==> config.mk <==
export PLATFORM = asap7
export DESIGN_NAME = addsub_serial
export DESIGN_NICKNAME = d
export VERILOG_FILES = /design/src/rtl/addsub_pkg.sv /design/src/rtl/addsub_chunk.sv /design/src/rtl/addsub_serial.sv
export SDC_FILE = /design/constraint.sdc
export NUM_CORES = 1
export LEC_CHECK = 0
export BUFFER_PORTS_ARGS = -buffer_cell BUFx3_ASAP7_75t_R
export CAP_MARGIN = 0
export CORE_MARGIN = 2
export CORE_UTILIZATION = 25
export CORNER = TC
export DETAILED_ROUTE_END_ITERATION = 8
export SYNTH_ARGS = -nofsm -noshare
export SYNTH_HDL_FRONTEND = slang
export SYNTH_SLANG_ARGS = --single-unit
==> constraint.sdc <==
# times in ps, capacitances in fF
create_clock -name clk -period 2020 [get_ports clk]
set_clock_uncertainty 10 [all_clocks]
set_input_delay 101 -clock clk [delete_from_list [all_inputs] [get_ports clk]]
set_output_delay 101 -clock clk [all_outputs]
set_load 2 [all_outputs]
==> src/rtl/addsub_pkg.sv <==
// Shared types and sizing helpers for the chunk-serial adder/subtractor.
package addsub_pkg;

    typedef enum logic [1:0] {
        IDLE = 2'd0,
        CALC = 2'd1,
        DONE = 2'd2
    } state_e;

    function automatic int num_chunks(input int width, input int chunk);
        return width / chunk;
    endfunction

    function automatic int cnt_width(input int width, input int chunk);
        int n;
        n = width / chunk;
        return (n <= 2) ? 1 : $clog2(n);
    endfunction

endpackage

==> src/rtl/addsub_chunk.sv <==
// Combinational CHUNK-bit ripple-carry adder slice, reused for every chunk.
module addsub_chunk #(
    parameter int CHUNK = 8
) (
    input  logic [CHUNK-1:0] x,
    input  logic [CHUNK-1:0] y,
    input  logic             cin,
    output logic [CHUNK-1:0] s,
    output logic             cout,
    output logic             c_msb
);

    logic [CHUNK:0] c;

    always_comb begin
        c    = '0;
        s    = '0;
        c[0] = cin;
        for (int i = 0; i < CHUNK; i++) begin
            s[i]   = x[i] ^ y[i] ^ c[i];
            c[i+1] = (x[i] & y[i]) | (c[i] & (x[i] ^ y[i]));
        end
    end

    assign cout  = c[CHUNK];
    assign c_msb = c[CHUNK-1];

endmodule

==> src/rtl/addsub_serial.sv <==
// Chunk-serial add/subtract: one CHUNK-bit slice per clock, N clocks per op.
module addsub_serial
    import addsub_pkg::*;
#(
    parameter int WIDTH = 32,
    parameter int CHUNK = 8
) (
    input  logic             clk,
    input  logic             rst,
    input  logic             in_valid,
    output logic             in_ready,
    input  logic [WIDTH-1:0] a,
    input  logic [WIDTH-1:0] b,
    input  logic             sub,
    output logic             out_valid,
    input  logic             out_ready,
    output logic [WIDTH-1:0] result,
    output logic             cout,
    output logic             overflow,
    output logic             zero
);

    localparam int N  = num_chunks(WIDTH, CHUNK);
    localparam int CW = cnt_width(WIDTH, CHUNK);
    localparam logic [CW-1:0] LAST = CW'(N - 1);

    if ((WIDTH < 2) || (CHUNK < 1) || ((WIDTH % CHUNK) != 0)) begin : g_bad_param
        $error("addsub_serial: WIDTH must be >= 2 and a multiple of CHUNK");
    end

    state_e            state_q, state_d;
    logic [CW-1:0]     cnt_q, cnt_d;
    logic              carry_q, carry_d;
    logic [WIDTH-1:0]  a_q, a_d;
    logic [WIDTH-1:0]  b_q, b_d;
    logic [WIDTH-1:0]  acc_q, acc_d;
    logic [WIDTH-1:0]  result_q, result_d;
    logic              cout_q, cout_d;
    logic              ovf_q, ovf_d;
    logic              zero_q, zero_d;

    logic [CHUNK-1:0]  x, y, s;
    logic              c_out, c_msb;

    always_comb begin
        x = '0;
        y = '0;
        for (int k = 0; k < N; k++) begin
            if (cnt_q == CW'(k)) begin
                x = a_q[k*CHUNK +: CHUNK];
                y = b_q[k*CHUNK +: CHUNK];
            end
        end
    end

    addsub_chunk #(.CHUNK(CHUNK)) u_chunk (
        .x    (x),
        .y    (y),
        .cin  (carry_q),
        .s    (s),
        .cout (c_out),
        .c_msb(c_msb)
    );

    assign in_ready  = (state_q == IDLE) && !rst;
    assign out_valid = (state_q == DONE);
    assign result    = result_q;
    assign cout      = cout_q;
    assign overflow  = ovf_q;
    assign zero      = zero_q;

    // Sum is built in acc_q so the visible result only changes on completion.
    always_comb begin
        state_d  = state_q;
        cnt_d    = cnt_q;
        carry_d  = carry_q;
        a_d      = a_q;
        b_d      = b_q;
        acc_d    = acc_q;
        result_d = result_q;
        cout_d   = cout_q;
        ovf_d    = ovf_q;
        zero_d   = zero_q;
        unique case (state_q)
            IDLE: begin
                if (in_valid && in_ready) begin
                    a_d     = a;
                    b_d     = b ^ {WIDTH{sub}};
                    carry_d = sub;
                    cnt_d   = '0;
                    state_d = CALC;
                end
            end
            CALC: begin
                for (int k = 0; k < N; k++) begin
                    if (cnt_q == CW'(k)) begin
                        acc_d[k*CHUNK +: CHUNK] = s;
                    end
                end
                carry_d = c_out;
                cnt_d   = cnt_q + CW'(1);
                if (cnt_q == LAST) begin
                    result_d = acc_d;
                    cout_d   = c_out;
                    ovf_d    = c_msb ^ c_out;
                    zero_d   = (acc_d == '0);
                    state_d  = DONE;
                end
            end
            DONE: begin
                if (out_ready) begin
                    state_d = IDLE;
                end
            end
            default: state_d = IDLE;
        endcase
    end

    always_ff @(posedge clk) begin
        if (rst) begin
            state_q  <= IDLE;
            cnt_q    <= '0;
            carry_q  <= 1'b0;
            a_q      <= '0;
            b_q      <= '0;
            acc_q    <= '0;
            result_q <= '0;
            cout_q   <= 1'b0;
            ovf_q    <= 1'b0;
            zero_q   <= 1'b0;
        end else begin
            state_q  <= state_d;
            cnt_q    <= cnt_d;
            carry_q  <= carry_d;
            a_q      <= a_d;
            b_q      <= b_d;
            acc_q    <= acc_d;
            result_q <= result_d;
            cout_q   <= cout_d;
            ovf_q    <= ovf_d;
            zero_q   <= zero_d;
        end
    end

endmodule

* Word level (Yosys, flattened, before mapping) *
Cells that the tools add are included.

storage, ports and cells
  register bits = 136
  bits in latches = 0
  bits in writable memories = 0
  bits in read-only memories = 0
  input bits = 69
  output and inout port bits = 37
  logic and storage cells = 96
  memories kept = 0

operators by class
  add/subtract/negate cells = 1
  $mul = 0
  divide/modulo/power cells = 0
  $lt $le $gt $ge = 0
  equal/unequal tests = 8
  shift-type cells = 0
  multiplexer cells = 24
  bitwise gates (word level) = 42
  reduce and logical (&&, ||, !) cells = 11

operators with widths
  operator                                        number
  2-to-1 mux 8 bit                                16
  logical NOT 32 bit                              1
  bitwise XOR 32 bit                              1
  bitwise XOR 1 bit                               17
  AND 1 bit                                       16
  2-to-1 mux 2 bit                                4
  bitwise OR 1 bit                                8
  == test 2 bit (second input constant)           3
  one-hot mux 2 bit (3 select lines)              1
  AND reduction 2 bit                             3
  == test 2 x 1 -> 1 bit (second input constant)  2
  logical NOT 2 bit                               2
  != test 2 x 1 -> 1 bit (second input constant)  2
  one-hot mux 2 bit (2 select lines)              1
  AND reduction 3 bit                             1
  adder 2 x 1 -> 2 bit (second input constant)    1
  logical AND 1 bit                               2
  != test 2 bit (second input constant)           1
  one-hot mux 1 bit (2 select lines)              1
  nonzero test 2 bit                              1
  logical NOT 1 bit                               1
  2-to-1 mux 1 bit                                1

* Depth between registers and ports, before layout *
  depth in word-level cells = 24
  mapped depth = 26

* By module *
A second synthesis with hierarchy kept.

second synthesis, totals
  cells, all modules = 724
  area, all modules = 92.845 um^2

by module, submodules not included
  module         times used  cells an instance  area each (um^2)  sequential area each (um^2)
  addsub_serial  1           700                90.046            37.325
  addsub_chunk   1           24                 2.799             0.000

* Worst setup path before layout *
No wires, ideal clock.

  path kind = register -> register
  from = reg cnt_q[0]
  to = reg zero_q, in the netlist zero
  arrival = 729.6 ps
  path slack = 1262.1 ps
  stages on the path, launching flop included = 27
  period minus slack after synthesis = 757.9 ps
  cells stage by stage = DFFHQNx1 -> BUFx6f -> BUFx3 -> BUFx2 -> NAND2x1 -> OA211x2 -> AO21x1 -> FAx1 -> INVx1 -> FAx1 -> INVx1 -> FAx1 -> INVx1 -> FAx1 -> INVx1 -> FAx1 -> INVx1 -> FAx1 -> INVx1 -> FAx1 -> INVx1 -> FAx1 -> AND2x2 -> AND4x1 -> AO21x1 -> AND5x1 -> AO22x2

on the way
  longest elaborated chain between the ends = 24
  elaborated cells between the ends (all ways) = 59
  classes of those cells = eq/ne: 3; mux: 16; bitwise: 37; reduce/logical: 3

RTL lines
  element                         line                                      text
  start: declaration              addsub_serial.sv:32                       logic [CW-1:0] cnt_q, cnt_d;
  start signal: assignment        addsub_serial.sv:133                      cnt_q <= cnt_d;
  logical NOT 2 bit               addsub_serial.sv:49, addsub_serial.sv:96
  2-to-1 mux 8 bit (4 in series)  addsub_serial.sv:49                       if (cnt_q == CW'(k)) begin
  bitwise XOR 1 bit               addsub_chunk.sv:20, addsub_chunk.sv:21
  AND 1 bit                       addsub_chunk.sv:21                        c[i+1] = (x[i] & y[i]) | (c[i] & (x[i] ^ y[i]));
  bitwise OR 1 bit                addsub_chunk.sv:21
  AND 1 bit                       addsub_chunk.sv:21
  bitwise OR 1 bit                addsub_chunk.sv:21
  AND 1 bit                       addsub_chunk.sv:21
  (+5 left out)                   -
  AND 1 bit                       addsub_chunk.sv:21
  bitwise OR 1 bit                addsub_chunk.sv:21
  AND 1 bit                       addsub_chunk.sv:21
  bitwise OR 1 bit                addsub_chunk.sv:21
  bitwise XOR 1 bit               addsub_chunk.sv:20                        s[i] = x[i] ^ y[i] ^ c[i];
  2-to-1 mux 8 bit                addsub_serial.sv:96                       if (cnt_q == CW'(k)) begin
  2-to-1 mux 8 bit                addsub_serial.sv:84                       unique case (state_q)
  logical NOT 32 bit              addsub_serial.sv:106                      zero_d = (acc_d == '0);
  end signal: assignment          addsub_serial.sv:141                      zero_q <= zero_d;
  end: declaration                addsub_serial.sv:40                       logic zero_q, zero_d;

Several ways; a longest one is shown, not always the timed one. The select of a mux whose other input is x is not followed.
A chain may end at the register's enable or synchronous reset.

* Worst setup path in the final report *
Same ends and word-level chain as after synthesis.

==> results.md <==
* Detailed-route wire length at 2200 um
* CP dominant cell by count: FAx1_ASAP7_75t_R
* Global-route usage over all layers at under 10%
* Max-slew violation count at just under 60
* WL per Instance at between 2 and 2.5 um
* DRC violations left at 0
* Largest area contributor in the netlist: DFFHQNx1_ASAP7_75t_R
* Layout area overhead at 15.15%
* Worst min-delay path class: input pin to register
* Combined buffer and inverter count along the critical path at 8
* Remaining global-route overflow at 0
* Fraction of the yosys area taken by sequential cells at 40.80%
* Number of flip-flops and latches in the synthesized netlist at 136
* Category of the worst setup path launch point: register
* Leakage power summed over all cells at 106.2 nW
* Yosys cell types at 31
* M2 Resource Use GR at a little over a tenth
* Final setup violation count at 0
* Total count of hold-check failures in the final report at 0
* TritonCTS clock tree: built
* Fin area at 111.9 sq um
* Cell count after synthesis at just over 700
* CTS Hold Buffers Added at 0
* Share of flip-flops with an asynchronous set or reset at 0%
* Crit path max-delay cell type: FAx1_ASAP7_75t_R
* Total power per unit cell area at approximately 2000 mW/mm^2
* Clk pin slew, worst setup/hold paths at about 17 ps
* Clock latency at the later pin of the worst-skew pair at ~86 ps
* Proportion of layout cells with a drive suffix above 1 at between 40% and 50%
* Worst setup path category: register to register
* Number of optimization iterations in the first detailed-route pass at 4
* Data required time at the worst endpoint at between 2000 and 2500 ps
* Post-cts gate resize count at 0
* Detail-routed via count per cell at approximately 6.8
* Netlist area before placement at ~97 sq um
* Most common cell after layout, fill and taps aside: DFFHQNx1_ASAP7_75t_R
* Number of rows in the core area at 72
* Total negative slack for setup checks at 0 ps
* Via count of the first global-routing pass at between 5,000 and 6,000
* Global routing's busiest layer: M2
* Top delay family on crit path: adder cells
* Total number of nets in the final design at 869
* Vertical die dimension at about 24 um
* Post-synth top flop: DFFHQNx1_ASAP7_75t_R
* Critical-path cell list: BUFx3 > NAND2x1 > OA211x2 > AO21x1 > FAx1 > INVx1 > FAx1 > INVx1 > FAx1 > INVx1 > FAx1 > INVx1 > FAx1 > INVx1 > FAx1 > INVx1 > FAx1 > INVx1 > FAx1 > AND2x2 > AND4x1 > AO21x1 > AND5x1 > AO22x2
* Max-cap violation count at 0
* Buffer cell driving the clock tree root: BUFx4_ASAP7_75t_R
* Commonest non-fill, non-tap cells in the layout: DFFHQNx1_ASAP7_75t_R, BUFx3_ASAP7_75t_R, OA211x2_ASAP7_75t_R, NAND2x1_ASAP7_75t_R, INVx1_ASAP7_75t_R
* First-pass GRT wire length at about 3400 um
* DRC marker count from the first detailed-route iteration at roughly 220
* Final antenna-violating net count at 0
* Top Ports at 106
* Net Count, Synth at 799
* Final period demand of the worst path at 792.6 ps
* Number of sinks on the clock net at 136
* Setup repair after global routing missed its margin: no
* Effective utilization at floorplan at roughly a quarter
* Slew @ Worst Pin at approximately 370 ps
* Die span in x at approximately 24 um
* Area enclosed by the die boundary at between 500 and 600 sq um
* Crit Path Max Fanout at 65
* Estimated wirelength of the detail-placed design at ~1700 um
* Category of the worst setup path capture point: register
* Yosys warning count at 1
* Fmax achieved at between 1000 and 1500 MHz
* Mean post-synth cell area at around 0.13 sq um
* H-tree levels at 4
* Buffers inserted during post-CTS setup optimization at 0
* Worst-case clock buffer depth at 2
* Global routing M3 resource utilization at under 10%
* Core Box Area at 382.1 sq um
* Cell area after placement at around 110 sq um
* Worst slew margin relative to its limit at -15.00%
* Violations in the final reports: max-slew violations
* Signal arrival time at the worst endpoint at roughly 850 ps
* Fraction of the cycle the final worst path needs at a little under 40%
* M4 layer usage reported by global route at under 10%
* Run status: finished with violations
* Total number of vias at 6,411
* Proportion of netlist area held by the largest area contributor at about two fifths
* Largest cells by area after synthesis: DFFHQNx1_ASAP7_75t_R, OA211x2_ASAP7_75t_R, NAND2x1_ASAP7_75t_R, OAI21x1_ASAP7_75t_R, XOR2x2_ASAP7_75t_R
* RD Place Congestion at 0.5620
* Maximum vdd ir drop at roughly 640 uV
* Quantity of I/O buffers inserted on ports at 105
* Num CTS Buffers at 17
* Slowest Stage Delay on Critical Path at 89 ps
* Antenna cell count at 0
* Pin count of the biggest net entering global routing at roughly 110
* Fillers at about 1,700
[cell families (layout without fill, tap and decap cells)]
group	Yosys count	in the layout	share of synthesized area (%)
DFF	136	136	40.80
xor gates and xnor gates	33	33	5.445
buffers and inverters	134	217	8.655
adders and majority gates	8	8	1.680
and+or+nand+nor	159	159	14.62
AOI/OAI and AO/OA	252	252	28.80
[layout make-up]
cell class              instances  area, sq um  area share (%)
clock buffers                  24        5.059           4.520
multi-input cells             452        49.13           43.90
inverters                      75        3.324           2.970
flip-flops and latches        136        39.67           35.44
repair buffers                110        9.681           8.649
clock inverters                 8       0.8602          0.7685
well taps                     144        4.199           3.751
[worst register-to-register path, stage delays in order, from the launching register on]
cell	delay, ps
DFFHQNx2_ASAP7_75t_R	57
BUFx3_ASAP7_75t_R	79
NAND2x1_ASAP7_75t_R	27
OA211x2_ASAP7_75t_R	41
AO21x1_ASAP7_75t_R	29
FAx1_ASAP7_75t_R	25
INVx1_ASAP7_75t_R	17
FAx1_ASAP7_75t_R	23
INVx1_ASAP7_75t_R	19
FAx1_ASAP7_75t_R	24
INVx1_ASAP7_75t_R	18
FAx1_ASAP7_75t_R	24
INVx1_ASAP7_75t_R	18
FAx1_ASAP7_75t_R	24
INVx1_ASAP7_75t_R	18
FAx1_ASAP7_75t_R	24
INVx1_ASAP7_75t_R	17
FAx1_ASAP7_75t_R	31
INVx1_ASAP7_75t_R	20
FAx1_ASAP7_75t_R	89
AND2x2_ASAP7_75t_R	40
AND4x1_ASAP7_75t_R	31
AO21x1_ASAP7_75t_R	18
AND5x1_ASAP7_75t_R	36
AO22x2_ASAP7_75t_R	22
[where the power goes]
| part | internal, mW | leakage, nW | total, mW | switching (mW) |
|---|---|---|---|---|
| logic | 0.0197 | 67.1 | 0.0381 | 0.0184 |
| clock network | 0.0547 | 8.69 | 0.0903 | 0.0356 |
| registers | 0.0859 | 30.4 | 0.0901 | 0.00415 |
[stage by stage]
| step | instances | hold WS, ps | total power [mW] | worst slack [ps] | utilization (%) |
|---|---|---|---|---|---|
| 3_5_place_dp | 917 | 42.75 | 0.1306 | 1219 | 27.74 |
| 2_1_floorplan | 722 | 40.82 | 0.1233 | 1262 | - |
| 3_3_place_gp | 917 | 42.23 | 0.1304 | 1231 | 27.74 |
| 4_1_cts | 949 | 24.23 | 0.2195 | 1220 | 29.29 |
| 5_1_grt | 949 | 21.72 | 0.2242 | 1187 | 29.29 |
| 6_report | 949 | 27.20 | 0.2186 | 1227 | 29.29 |
[final timing paths]
path,startpoint,end,slack [ps],cells after the start
setup / recovery,cnt_q[0],zero,1227,24
hold / removal,a[30],a_q[30],27,2
setup reg to reg,cnt_q[0],zero,1227,24
hold reg to reg,acc_q[24],acc_q[24],42,1
[synthesized netlist by cell type (10+ instances only)]
| library cell | number |
|---|---|
| OA211x2_ASAP7_75t_R | 102 |
| OA21x2_ASAP7_75t_R | 39 |
| AOI21x1_ASAP7_75t_R | 18 |
| INVx1_ASAP7_75t_R | 72 |
| BUFx2_ASAP7_75t_R | 35 |
| DFFHQNx1_ASAP7_75t_R | 136 |
| XOR2x2_ASAP7_75t_R | 32 |
| NAND2x1_ASAP7_75t_R | 100 |
| OR2x2_ASAP7_75t_R | 17 |
| AND2x2_ASAP7_75t_R | 13 |
| BUFx3_ASAP7_75t_R | 15 |
| OAI21x1_ASAP7_75t_R | 49 |
| AO21x1_ASAP7_75t_R | 37 |
| AND4x1_ASAP7_75t_R | 10 |
[layer usage]
| layer | part of all wire, % | wire length (um) |
|---|---|---|
| M4 | 9.0 | 198 |
| M7 | 0 | 0 |
| M6 | 0 | 0 |
| M3 | 46 | 1007 |
| M5 | 3.8 | 83 |
| M2 | 41 | 911 |
[sequential cells by signal, indices dropped and copies added, names as in the netlist]
| signal | cells |
|---|---|
| overflow | 1 |
| a_q | 32 |
| b_q | 32 |
| acc_q | 32 |
| zero | 1 |
| cout | 1 |
| result | 32 |
| state_q | 2 |
| carry_q | 1 |
| cnt_q | 2 |
(Power assumes the default switching activity.)
